File: config.mk
export PLATFORM = ihp-sg13g2
export DESIGN_NAME = tli4970_array_flat
export DESIGN_NICKNAME = d
export VERILOG_FILES = /design/src/rtl/tli4970_pkg.sv /design/src/rtl/tli4970_array_if.sv /design/src/rtl/tli4970_array_spi_frame_rx.sv /design/src/rtl/tli4970_array.sv /design/src/flat_wrapper.sv
export SDC_FILE = /design/constraint.sdc
export NUM_CORES = 1
export LEC_CHECK = 0
export ABC_AREA = 1
export BUFFER_PORTS_ARGS = -buffer_cell sg13g2_buf_2
export CORE_ASPECT_RATIO = 1.4
export CORE_MARGIN = 18
export CORE_UTILIZATION = 30
export DETAILED_ROUTE_END_ITERATION = 8
export GPL_TIMING_DRIVEN = 0
export PLACE_DENSITY_LB_ADDON = 0.15
export SLEW_MARGIN = 20
export SYNTH_ARGS = -nofsm -noshare
export SYNTH_HDL_FRONTEND = slang
export SYNTH_SLANG_ARGS = --single-unit
File: constraint.sdc
create_clock -name clk -period 1 [get_ports clk]
set_input_delay 0.15 -clock clk [delete_from_list [all_inputs] [get_ports clk]]
set_output_delay 0.15 -clock clk [all_outputs]
set_load 0.05 [all_outputs]
File: src/rtl/tli4970_pkg.sv
// Shared constants for the TLI4970 sensor array: frame bit layout, default
// zero-current offset and the frame engine state encoding.
package tli4970_pkg;

  localparam int FRAME_BITS     = 16;
  localparam int STATUS_BIT     = 15;
  localparam int PARITY_BIT     = 14;
  localparam int OCD_BIT        = 13;
  localparam int DATA_MSB       = 12;
  localparam int DEFAULT_OFFSET = 4096;

  typedef enum logic [2:0] {
    ST_IDLE,
    ST_SELECT,
    ST_SHIFT,
    ST_DESELECT,
    ST_STORE
  } rx_state_e;

endpackage

File: src/rtl/tli4970_array_if.sv
// SPI pin bundle for the sensor array: one shared SCK, per-channel CS and MISO.
interface tli4970_array_if #(
  parameter int NUM_CHANNELS = 4
);

  logic [NUM_CHANNELS-1:0] spi_miso;
  logic [NUM_CHANNELS-1:0] spi_cs;
  logic                    spi_clk;

  modport master (input spi_miso, output spi_cs, output spi_clk);
  modport slave  (output spi_miso, input spi_cs, input spi_clk);

endinterface

File: src/rtl/tli4970_array_spi_frame_rx.sv
// Single-frame SPI read engine: SELECT, 16 SCK periods, DESELECT, STORE.
// Parity acceptance is compiled in with TLI4970_PARITY_EN.
module spi_frame_rx
  import tli4970_pkg::*;
#(
  parameter int SPI_DIV = 4
) (
  input  logic                clk,
  input  logic                reset,
  input  logic                start_i,
  input  logic                miso_i,
  output logic                busy_o,
  output logic                cs_en_o,
  output logic                sck_o,
  output logic                done_o,
  output logic                status_o,
  output logic                ocd_o,
  output logic [DATA_MSB:0]   data_o,
  output logic                parity_ok_o
);

  localparam int DIV_W  = (SPI_DIV > 1) ? $clog2(SPI_DIV) : 1;
  localparam int HALF_W = $clog2(2 * FRAME_BITS);

  rx_state_e             state_q, state_d;
  logic [DIV_W-1:0]      div_q, div_d;
  logic [HALF_W-1:0]     half_q, half_d;
  logic [FRAME_BITS-1:0] sr_q, sr_d;
  logic                  div_end;

  assign div_end = (div_q == DIV_W'(SPI_DIV - 1));

  always_ff @(posedge clk) begin
    if (reset) begin
      state_q <= ST_IDLE;
      div_q   <= '0;
      half_q  <= '0;
    end else begin
      state_q <= state_d;
      div_q   <= div_d;
      half_q  <= half_d;
    end
    sr_q <= sr_d;
  end

  always_comb begin
    state_d = state_q;
    div_d   = div_end ? '0 : div_q + 1'b1;
    half_d  = half_q;
    sr_d    = sr_q;
    case (state_q)
      ST_IDLE: begin
        div_d = '0;
        if (start_i) state_d = ST_SELECT;
      end
      ST_SELECT: begin
        if (div_end) begin
          state_d = ST_SHIFT;
          half_d  = '0;
        end
      end
      ST_SHIFT: begin
        // odd half-periods are SCK low; capture on the first low cycle
        if (half_q[0] && div_q == '0) sr_d = {sr_q[FRAME_BITS-2:0], miso_i};
        if (div_end) begin
          half_d = half_q + 1'b1;
          if (half_q == HALF_W'(2 * FRAME_BITS - 1)) state_d = ST_DESELECT;
        end
      end
      ST_DESELECT: begin
        if (div_end) state_d = ST_STORE;
      end
      ST_STORE: begin
        div_d   = '0;
        state_d = start_i ? ST_SELECT : ST_IDLE;
      end
      default: state_d = ST_IDLE;
    endcase
  end

  assign busy_o   = (state_q != ST_IDLE);
  assign cs_en_o  = (state_q == ST_SELECT) || (state_q == ST_SHIFT);
  assign sck_o    = (state_q == ST_SHIFT) && !half_q[0];
  assign done_o   = (state_q == ST_STORE);
  assign status_o = sr_q[STATUS_BIT];
  assign ocd_o    = sr_q[OCD_BIT];
  assign data_o   = sr_q[DATA_MSB:0];

`ifdef TLI4970_PARITY_EN
  assign parity_ok_o = ~^sr_q;
`else
  assign parity_ok_o = 1'b1;
`endif

endmodule

File: src/rtl/tli4970_array.sv
// Polls NUM_CHANNELS TLI4970 sensors each update tick and decodes their frames.
// Optional parity checking: define TLI4970_PARITY_EN.
module tli4970_array
  import tli4970_pkg::*;
#(
  parameter int NUM_CHANNELS = 4,
  parameter int CLOCK_FREQ   = 16_000_000,
  parameter int SPI_DIV      = 4,
  parameter int UPDATE_FREQ  = 1000,
  parameter int OFFSET       = DEFAULT_OFFSET
) (
  input  logic                      clk,
  input  logic                      reset,
  tli4970_array_if.master           spi,
  output logic [16*NUM_CHANNELS-1:0] current,
  output logic [NUM_CHANNELS-1:0]   current_valid,
  output logic [NUM_CHANNELS-1:0]   ocd,
  output logic [NUM_CHANNELS-1:0]   status_seen,
  output logic [NUM_CHANNELS-1:0]   parity_err,
  output logic                      overrun,
  input  logic                      err_clear
);

  localparam int PERIOD = CLOCK_FREQ / UPDATE_FREQ;
  localparam int CNT_W  = (PERIOD > 1) ? $clog2(PERIOD) : 1;
  localparam int CH_W   = (NUM_CHANNELS > 1) ? $clog2(NUM_CHANNELS) : 1;
  localparam logic [CH_W-1:0] LAST_CH = CH_W'(NUM_CHANNELS - 1);

  function automatic logic signed [15:0] raw_to_current(input logic [DATA_MSB:0] raw);
    logic signed [15:0] r;
    r = $signed({3'b000, raw});
    return r - $signed(16'(OFFSET));
  endfunction

  logic [CNT_W-1:0]            cnt_q, cnt_d;
  logic [CH_W-1:0]             ch_q, ch_d;
  logic [16*NUM_CHANNELS-1:0]  cur_q, cur_d;
  logic [NUM_CHANNELS-1:0]     vld_q, vld_d, ocd_q, ocd_d;
  logic [NUM_CHANNELS-1:0]     stat_q, stat_d, perr_q, perr_d;
  logic                        ovr_q, ovr_d;
  logic                        tick, start, busy, cs_en, sck, done;
  logic                        f_status, f_ocd, f_par_ok;
  logic [DATA_MSB:0]           f_data;

  spi_frame_rx #(.SPI_DIV(SPI_DIV)) u_rx (
    .clk        (clk),
    .reset      (reset),
    .start_i    (start),
    .miso_i     (spi.spi_miso[ch_q]),
    .busy_o     (busy),
    .cs_en_o    (cs_en),
    .sck_o      (sck),
    .done_o     (done),
    .status_o   (f_status),
    .ocd_o      (f_ocd),
    .data_o     (f_data),
    .parity_ok_o(f_par_ok)
  );

  always_ff @(posedge clk) begin
    if (reset) begin
      cnt_q  <= '0;
      ch_q   <= '0;
      cur_q  <= '0;
      vld_q  <= '0;
      ocd_q  <= '0;
      stat_q <= '0;
      perr_q <= '0;
      ovr_q  <= 1'b0;
    end else begin
      cnt_q  <= cnt_d;
      ch_q   <= ch_d;
      cur_q  <= cur_d;
      vld_q  <= vld_d;
      ocd_q  <= ocd_d;
      stat_q <= stat_d;
      perr_q <= perr_d;
      ovr_q  <= ovr_d;
    end
  end

  always_comb begin
    tick  = (cnt_q == CNT_W'(PERIOD - 1));
    cnt_d = tick ? '0 : cnt_q + 1'b1;
    start = 1'b0;
    ch_d  = ch_q;
    // STORE of a non-final channel chains straight into the next SELECT
    if (tick && !busy) begin
      start = 1'b1;
      ch_d  = '0;
    end else if (done && ch_q != LAST_CH) begin
      start = 1'b1;
      ch_d  = ch_q + 1'b1;
    end

    cur_d  = cur_q;
    ocd_d  = ocd_q;
    vld_d  = '0;
    stat_d = stat_q & ~{NUM_CHANNELS{err_clear}};
    perr_d = perr_q & ~{NUM_CHANNELS{err_clear}};
    ovr_d  = (ovr_q & ~err_clear) | (tick & busy);
    if (done) begin
      if (!f_par_ok) begin
        perr_d[ch_q] = 1'b1;
      end else if (f_status) begin
        stat_d[ch_q] = 1'b1;
      end else begin
        cur_d[{ch_q, 4'b0000} +: 16] = raw_to_current(f_data);
        ocd_d[ch_q] = f_ocd;
        vld_d[ch_q] = 1'b1;
      end
    end
  end

  always_comb begin
    for (int k = 0; k < NUM_CHANNELS; k++) begin
      spi.spi_cs[k] = !(cs_en && ch_q == CH_W'(k));
    end
  end

  assign spi.spi_clk    = sck;
  assign current        = cur_q;
  assign current_valid  = vld_q;
  assign ocd            = ocd_q;
  assign status_seen    = stat_q;
  assign parity_err     = perr_q;
  assign overrun        = ovr_q;

endmodule

File: src/flat_wrapper.sv
// flat-port wrapper written by rule: the top's interface ports become plain ports
module tli4970_array_flat import tli4970_pkg::*;
#(
  parameter int NUM_CHANNELS = 4,
  parameter int CLOCK_FREQ   = 16_000_000,
  parameter int SPI_DIV      = 4,
  parameter int UPDATE_FREQ  = 1000,
  parameter int OFFSET       = DEFAULT_OFFSET
)
  (clk, reset, current, current_valid, ocd, status_seen, parity_err, overrun, err_clear, spi_spi_miso, spi_spi_cs, spi_spi_clk);
  tli4970_array_if #(.NUM_CHANNELS(NUM_CHANNELS)) spi_i ();
  input  logic clk;
  input  logic reset;
  output logic [16*NUM_CHANNELS-1:0] current;
  output logic [NUM_CHANNELS-1:0] current_valid;
  output logic [NUM_CHANNELS-1:0] ocd;
  output logic [NUM_CHANNELS-1:0] status_seen;
  output logic [NUM_CHANNELS-1:0] parity_err;
  output logic overrun;
  input  logic err_clear;
  input wire logic [$bits(spi_i.spi_miso)-1:0] spi_spi_miso;
  output wire logic [$bits(spi_i.spi_cs)-1:0] spi_spi_cs;
  output wire logic [$bits(spi_i.spi_clk)-1:0] spi_spi_clk;
  assign spi_i.spi_miso = spi_spi_miso;
  assign spi_spi_cs = spi_i.spi_cs;
  assign spi_spi_clk = spi_i.spi_clk;
  tli4970_array #(.NUM_CHANNELS(NUM_CHANNELS), .CLOCK_FREQ(CLOCK_FREQ), .SPI_DIV(SPI_DIV), .UPDATE_FREQ(UPDATE_FREQ), .OFFSET(OFFSET)) u_core (.clk(clk), .reset(reset), .spi(spi_i), .current(current), .current_valid(current_valid), .ocd(ocd), .status_seen(status_seen), .parity_err(parity_err), .overrun(overrun), .err_clear(err_clear));
endmodule
==> flow_summary.toml, run 1 <==
[drt]
dr_total_vias = 4239
drc = 0
routedWlPerCell_um = 23.9
via_per_inst = 4.99
routed_wl_um = 20300
drtIter0Drc = 197
first_pass_iters = 4
drtAntennaViolNets = 0

[placement]
place_congestion = 0.509
dp_hpwl_um = 14500
portBuffers = 91
preCtsSetupSlack_ns = -0.562
placed_area_um2 = 10500

[floorplan]
rows = 52
die_x_um = 180
start_util_pct = 30.9
die_y_um = 237
core_um2 = 28100
nWellTaps = 0
ioPinCount = 93
fp.dieArea_um2 = 42600

[sta]
period_needed_ns = 1.26
fin_ws_ns = -0.261
rsz0062_at_grt = "true"
clock_skew_ns = 0.0202
fin_crit_sh_pct = 126
max_freq_ghz = 0.793
finalHoldViolations = 0
finalMaxSlewViolations = 0
drv_fanout = 1
hold_ws_ns = 0.0996
slew_headroom_pct = 91.4
tightest_slew_ns = 0.216
fin_setup_tns_ns = -13.83
setup_viol = 104

[power]
p_total_uw = 10200
p_leak_uw = 1.00
power_density_nw_per_um2 = 747
peakVddDrop_v = 0.00712

[synthesis]
yosysSeqAreaShare_pct = 62.7
synth_compound_area_share_pct = 15.0
yosys.area.top_type = "dfrbpq_1"
synthTopCellsByCount = "111 x dfrbpq_1, 86 x inv_1, 74 x a21oi_1"
ys_ff_latch = 111
yosys_most_used_dff = "dfrbpq_1"
synth_comb_area_leader = "compound AO/OA/AOI/OAI gates"
synth_top_area_share_pct = 62.7
synthTopCellsByArea = "dfrbpq_1 63%, a21oi_1 7.7%, o21ai_1 6.7%"
synth-xor-area-share_pct = 0
synth_warnings = 1
syn-cell-area_um2 = 8670
synth-simple-area-share_pct = 11.0
yosysMostFrequentCell = "dfrbpq_1"
synthCells = 503
syn_area_per_cell_um2 = 17.2
ys_types = 25
synth.area.mux_share_pct = 2.30

[global_route]
antenna_found_initial = 0
track_usage_pct = 6.41
grt_pass1_vias = 4357
grt_start_max_net_pins = 17
gr-total-overflow = 0
grt_first_pass_wirelength_um = 30500
grt_use_metal3_pct = 9.09
busiest_layer = "Metal2"
grtUsagemetal4_pct = 0
use_metal2_pct = 17.4

[clocking]
numCtsBuffers = 17
h-tree-depth = 4
clock_path_buffers = 2
cts_tree = "done"
insertion_delay_ns = 0.31
cts.sinks = 111
ctsRootBufferMaster = "buf_8"
holdBufCountCts = 0
path_clk_slew_ns = 0.03

[critical_path]
worstPathRequired_ns = 1.18
worstPathMaxFanout = 5
start_kind = "register"
arrival_ns = 1.44
r2r_slack_ns = -0.26
worstSetupPathType = "reg2reg"
endpoint_kind = "register"

[layout]
num_antenna_cells = 0
nets = 843
drive_gt1_share_pct = 34.6
post-route-cell-area_um2 = 13700
fill_cells = 1623
regArea_um2 = 5450
areaGrowthSynthToFinish_pct = 58.0
multiInputGateArea_um2 = 2940

[status]
status = "finished, violations left"
violations = "fanout limit, setup timing"

[worst_hold_path]
holdCritPathClass = "in2reg"

[job]
max_cap_violations = 0
sequential cells by signal (all words and copies together), names as in the netlist:
register              flops
u_core.ocd                4
u_core.parity_err         4
u_core.u_rx.div_q         2
u_core.u_rx.sr_q         16
u_core.u_rx.half_q        5
u_core.current_valid      4
u_core.current           52
u_core.status_seen        4
u_core.u_rx.state_q       3
u_core.ch_q               2
u_core.overrun            1
u_core.cnt_q             14
final timing paths:
check	from	endpoint	depth (start not counted)
setup / recovery	u_core.cnt_q[0]	u_core.cnt_q[12]	7
hold / removal	err_clear	u_core.status_seen[1]	4
setup reg to reg	u_core.cnt_q[0]	u_core.cnt_q[12]	7
hold reg to reg	u_core.u_rx.div_q[0]	u_core.u_rx.div_q[0]	1
routing by layer:
metal   vias up  wire length (um)
Metal1     2290                 -
Metal2     1890             11700
Metal3       57              8210
Metal4        2               396
Metal5        -                11
cell families after synthesis:
group / after synthesis
compound gates: 142
buf+inv: 124
flops: 111
mux: 11
other cells: 1
simple gates: 114
power breakdown:
group | internal, uW | switching, uW
combinational | 101 | 201
clock | 2560 | 1330
sequential | 6030 | 13.3
total | 8690 | 1550
critical path, cell delays in order (launching register included):
cell and delay (ns):
dfrbpq_2 0.19, nand3_1 0.14, nor3_2 0.15, nand4_1 0.17
nor3_2 0.20, nand3_1 0.18, nand2_1 0.09, nor2_2 0.04
what timing repair did:
item / 4_1_cts / 5_1_grt
setup buffers: 95 / 20
endpoints found under the setup margin: 104 / 107
pin swaps: 29 / 36
gates resized for setup: 176 / 66
through the flow:
step / std cells / util (%)
after floorplan: 613 / -
after global routing: 849 / 48.7
after CTS: 846 / 47.1
final: 849 / 48.7
after detailed placement: 727 / 37.5
after global placement: 704 / 36.9
final cells by class:
class | instances | area share (%)
flip-flops and latches | 111 | 39.8
multi-input cells | 267 | 21.5
repair buffers | 205 | 18.8
clock buffers | 31 | 6.21
tie cells | 111 | 5.88
plain buffers | 34 | 4.00
inverters | 89 | 3.81
clock inverters | 1 | 0.0397
cells in the final DEF, fill, tap and decap left out:
cell	netlist	routed
tiehi	1	111
buf_2	8	104
dfrbpq_1	111	103
buf_1	26	93
inv_1	86	81
o21ai_1	64	64
a21oi_2	0	43
buf_8	1	38
buf_16	0	31
a21oi_1	74	31
nor2_2	1	18
nor2_1	35	18
nor3_2	3	17
nand2_1	29	17
nand2_2	1	13
mux2_1	11	11
nand3_1	9	9
dfrbpq_2	0	8
nor2b_2	1	6
inv_2	3	5
nor2b_1	9	4
nor3_1	18	4
buf_4	0	4
inv_4	0	3
nand4_1	2	2
nor4_2	0	2
a21o_1	2	2
a22oi_1	2	2
nor4_1	3	1
inv_8	0	1
nand2b_2	0	1
and2_1	1	1
nand2b_1	2	1
Note: power is estimated with default switching activity, not from simulation.
==> run 2, diff against run 1 <==
--- a/config.mk
+++ b/config.mk
@@ -5,7 +5,6 @@
 export SDC_FILE = /design/constraint.sdc
 export NUM_CORES = 1
 export LEC_CHECK = 0
-export ABC_AREA = 1
 export BUFFER_PORTS_ARGS = -buffer_cell sg13g2_buf_2
 export CORE_ASPECT_RATIO = 1.4
 export CORE_MARGIN = 18
==> flow_summary.toml, run 2 <==
[status]
status = "finished, violations left"
violations = "fanout limit, setup timing"

[synthesis]
ys_ff_latch = 111
ys_types = 32
synth_top_area_share_pct = 58.9
yosys_most_used_dff = "dfrbpq_1"
syn_area_per_cell_um2 = 18.1
synthTopCellsByArea = "dfrbpq_1 59%, nand2_1 8.3%, a21oi_1 6.1%"
yosys.area.top_type = "dfrbpq_1"
syn-cell-area_um2 = 9230
yosysSeqAreaShare_pct = 58.9
synthTopCellsByCount = "111 x dfrbpq_1, 105 x nand2_1, 62 x a21oi_1"
synth_warnings = 1
yosysMostFrequentCell = "dfrbpq_1"
synthCells = 510

[clocking]
ctsRootBufferMaster = "buf_8"
numCtsBuffers = 17
insertion_delay_ns = 0.30
cts.sinks = 111
path_clk_slew_ns = 0.03
h-tree-depth = 4
cts_tree = "done"
clock_path_buffers = 2

[drt]
first_pass_iters = 4
routed_wl_um = 20900
routedWlPerCell_um = 25.7
drc = 0
dr_total_vias = 4133
drtAntennaViolNets = 0
route.metal3.wl_um = 7600
top_layer = "Metal5"
via_per_inst = 5.07
wl_metal4_um = 710
drtIter0Drc = 219
wl_metal2_um = 12600

[power]
peakVddDrop_v = 0.00759
p_total_uw = 10100
power_density_nw_per_um2 = 720
p_leak_uw = 1.11

[floorplan]
die_y_um = 244
fp.dieArea_um2 = 44900
start_util_pct = 30.6
nWellTaps = 0
core_um2 = 30200
rows = 54
die_x_um = 184
ioPinCount = 93

[sta]
slew_headroom_pct = 89.2
tightest_slew_ns = 0.270
drv_fanout = 1
clock_skew_ns = 0.0116
fin_crit_sh_pct = 121
fin_setup_tns_ns = -13.41
max_freq_ghz = 0.829
finalHoldViolations = 0
finalMaxSlewViolations = 0
rsz0062_at_grt = "true"
fin_ws_ns = -0.206
period_needed_ns = 1.21
setup_viol = 98

[layout]
fill_cells = 1802
regArea_um2 = 5450
num_antenna_cells = 0
post-route-cell-area_um2 = 14000
largest_register_ffs = 52
drive_gt1_share_pct = 41.2
final_common_cell = "tiehi"
multiInputGateArea_um2 = 3820
nets = 823
layout_common_cells = "111 x tiehi, 104 x buf_2, 102 x dfrbpq_1, 76 x nand2_2, 73 x buf_1"
areaGrowthSynthToFinish_pct = 51.3

[placement]
placed_area_um2 = 11100
portBuffers = 91
dp_hpwl_um = 15500
place_congestion = 0.481

[global_route]
track_usage_pct = 6.32
grt_first_pass_wirelength_um = 31000
gr-total-overflow = 0
grt_start_max_net_pins = 17
grt_pass1_vias = 4341
antenna_found_initial = 0

[critical_path]
worstSetupPathType = "reg2out"
worstPathRequired_ns = 0.85
worstPathMaxFanout = 6
start_kind = "register"
endpoint_kind = "primary output"
arrival_ns = 1.06

[worst_hold_path]
holdCritPathClass = "in2reg"

[job]
max_cap_violations = 0
run 2: changes by cell type in the layout (fill, tap and decap cells not counted), moves of 7 or more:
cell	previous run	this run
o21ai_1	64	9
nor3_1	4	14
and2_1	1	9
inv_1	81	8
nand3_1	9	16
nand2_1	17	29
nand2_2	13	76
nor3_2	17	5
buf_1	93	73
a21oi_1	31	16
xnor2_1	0	12
nand2b_1	1	15
run 2: power by group:
group          internal (uW)  switching [uW]
clock                   2400            1240
sequential              6040            15.9
combinational            150             208
run 2: what timing repair did:
item                                    in CTS  in global routing
setup buffers                               56                 25
pin swaps                                   65                 35
endpoints found under the setup margin     104                106
gates resized for setup                    217                 59
hold buffers                                 0                  0
run 2: final timing paths:
kind | start | to | slack [ns] | cells after the start
hold / removal | err_clear | u_core.parity_err[1] | 0.09 | 3
setup / recovery | u_core.u_rx.state_q[0] | spi_spi_cs[3] | -0.21 | 5
hold reg to reg | u_core.parity_err[1] | u_core.parity_err[1] | 0.27 | 1
setup reg to reg | u_core.u_rx.state_q[0] | u_core.current[42] | -0.20 | 11
run 2: cell families (layout without fill, tap and decap cells):
logic type	after synthesis	in the layout	synth area share (%)
flops	111	111	58.9
simple gates	228	228	20.9
compound gates	77	77	7.72
xor+xnor	16	16	2.52
mux	17	17	3.56
other cells	1	111	0.0786
buf+inv	60	255	6.31
run 2: metrics by stage:
step / utilization (%) / setup slack [ns] / hold slack, ns / cells
6_report: 46.3 / -0.206 / 0.0880 / 815
2_1_floorplan: - / -0.0711 / 0.290 / 620
4_1_cts: 45.3 / -0.264 / 0.0655 / 802
3_3_place_gp: 36.3 / -0.278 / 0.265 / 711
3_5_place_dp: 36.8 / -0.695 / 0.265 / 734
5_1_grt: 46.3 / -0.271 / 0.0787 / 815
run 2: final cells by class:
type / instances / share of cell area, %
timing repair buffer: 184 / 17.3
tie: 111 / 5.77
inverter: 7 / 0.273
clock buffer: 17 / 5.37
multi-input combinational: 338 / 27.4
sequential: 111 / 39.1
buffer: 46 / 4.81
clock inverter: 1 / 0.0390
run 2: metal layers:
layer   vias to the layer above  track usage [%]
Metal2                     1784             18.1
Metal4                        2            0.140
Metal3                       63             8.23
Metal1                     2284                -
Metal5                        -                0
run 2: critical path, cell delays in order, from the launching register on:
cell      delay (ns)
dfrbpq_1        0.18
buf_8           0.08
xnor2_1         0.11
nor2_2          0.12
nand3_1         0.15
buf_8           0.13
==> run 3, diff against run 2 <==
--- a/config.mk
+++ b/config.mk
@@ -5,6 +5,7 @@
 export SDC_FILE = /design/constraint.sdc
 export NUM_CORES = 1
 export LEC_CHECK = 0
+export ABC_AREA = 1
 export BUFFER_PORTS_ARGS = -buffer_cell sg13g2_buf_2
 export CORE_ASPECT_RATIO = 1.4
 export CORE_MARGIN = 18
@@ -12,6 +13,7 @@
 export DETAILED_ROUTE_END_ITERATION = 8
 export GPL_TIMING_DRIVEN = 0
 export PLACE_DENSITY_LB_ADDON = 0.15
+export SKIP_LAST_GASP = 1
 export SLEW_MARGIN = 20
 export SYNTH_ARGS = -nofsm -noshare
 export SYNTH_HDL_FRONTEND = slang
==> flow_summary.toml, run 3 (synthesized netlist as in run 1, its figures left out) <==
[status]
status = "finished, violations left"
violations = "fanout limit, setup timing"

[clocking]
insertion_delay_ns = 0.30
cts.sinks = 111
h-tree-depth = 4
clock_path_buffers = 2
ctsRootBufferMaster = "buf_8"
cts_tree = "done"
holdBufCountCts = 0
path_clk_slew_ns = 0.03
numCtsBuffers = 17

[power]
power_density_nw_per_um2 = 745
p_sw_uw = 1530
power_frac_clock_pct = 37.9
pwr-share-seq_pct = 59.2
power_frac_comb_pct = 2.9
peakVddDrop_v = 0.0135
p_leak_uw = 1.00
intPower_uw = 8690
p_total_uw = 10200
p_sw_share_pct = 15.0

[sta]
clock_skew_ns = 0.00983
rsz0062_at_grt = "true"
fin_ws_ns = -0.269
fin_crit_sh_pct = 127
drv_fanout = 1
setup_viol = 101
slew_headroom_pct = 90.0
max_freq_ghz = 0.788
period_needed_ns = 1.27
tightest_slew_ns = 0.250
finalMaxSlewViolations = 0
finalHoldViolations = 0

[layout]
num_antenna_cells = 0
final_util_pct = 48.8
post-route-cell-area_um2 = 13700
nets = 850
largest_register_ffs = 52
areaGrowthSynthToFinish_pct = 58.2
layout_common_cells = "111 x tiehi, 107 x buf_2, 103 x dfrbpq_1, 101 x buf_1, 81 x inv_1"
drive_gt1_share_pct = 33.9
final_common_cell = "tiehi"

[critical_path]
endpoint_kind = "register"
r2r_slack_ns = -0.27
worstPathMaxFanout = 5
start_kind = "register"
r2r_end = "u_core.cnt_q[12]"
r2r_cells = 7
arrival_ns = 1.46
worstPathRequired_ns = 1.19
worstSetupPathType = "reg2reg"
r2r_start = "u_core.cnt_q[1]"

[global_route]
grt_start_max_net_pins = 17
grt_first_pass_wirelength_um = 30300
grt_pass1_vias = 4354
antenna_found_initial = 0
track_usage_pct = 6.36
gr-total-overflow = 0

[job]
max_cap_violations = 0

[drt]
routedWlPerCell_um = 23.7
via_per_inst = 4.99
drc = 0
routed_wl_um = 20300
drtIter0Drc = 142
drtAntennaViolNets = 0
dr_total_vias = 4273
first_pass_iters = 4

[worst_hold_path]
holdCritPathClass = "in2reg"
worstHoldEndpoint = "u_core.status_seen[1]"
hold_depth = 4
hp-start = "err_clear"

[placement]
place_congestion = 0.509
portBuffers = 91
placed_area_um2 = 10500
preCtsSetupSlack_ns = -0.562
dp_hpwl_um = 14500

[floorplan]
ioPinCount = 93
core_um2 = 28100
fp.dieArea_um2 = 42600
die_y_um = 237
start_util_pct = 30.9
die_x_um = 180
nWellTaps = 0
rows = 52
[run 3: area by class of cell]
type                       instances  area (um2)
fill                            1623       14400
sequential                       111        5450
multi-input combinational        267        2920
timing repair buffer             211        2610
clock buffer                      31         851
tie                              111         806
buffer                            35         557
inverter                          89         515
clock inverter                     1        5.44
[run 3: stage by stage]
stage	setup TNS [ns]	hold slack, ns	instances
after detailed placement	-38.29	0.261	727
final	-12.69	0.0914	856
after global placement	-23.91	0.254	704
after CTS	-8.26	0.0837	846
after floorplan	-0.532	0.244	613
after global routing	-21.66	0.0747	856
[run 3: worst max-delay path, cell delays in order (launching register included)]
cell and delay (ns):
dfrbpq_2 0.19, nand3_1 0.14, nor3_2 0.15, nand4_1 0.17, nor3_2 0.20, nand3_1 0.17
nand2_1 0.09, nor2_2 0.04
[run 3: layer usage]
layer	global-route usage [%]	up-vias	wire (um)
Metal5	0	-	0
Metal4	0	0	140
Metal1	-	2302	-
Metal2	17.0	1927	11900
Metal3	9.25	44	8310
[run 3: worst max-delay path by stage]
stage / startpoint / to / slack [ns] / cells past startpoint
global placement: reset / u_core.current[36] / -0.33 / 6
floorplan: u_core.cnt_q[1] / u_core.cnt_q[12] / -0.11 / 8
finish: u_core.cnt_q[1] / u_core.cnt_q[12] / -0.27 / 7
detailed placement: u_core.u_rx.state_q[1] / u_core.current[62] / -0.56 / 9
CTS: u_core.cnt_q[0] / u_core.cnt_q[13] / -0.29 / 7
global route: u_core.cnt_q[1] / u_core.cnt_q[12] / -0.44 / 7
[run 3: timing repair]
item / 4_1_cts / 5_1_grt
gates cloned: 0 / 0
gates resized for setup: 157 / 74
setup endpoints to repair: 104 / 108
setup buffers: 95 / 22
pin swaps: 26 / 35
[run 3: power by group through the flow]
stage	registers (uW)	logic (uW)	clock network [uW]
after detailed placement	6100	212	0
after global routing	6040	332	4150
after CTS	6050	273	3980
after global placement	6100	199	0
final	6050	298	3870
after floorplan	6100	152	0
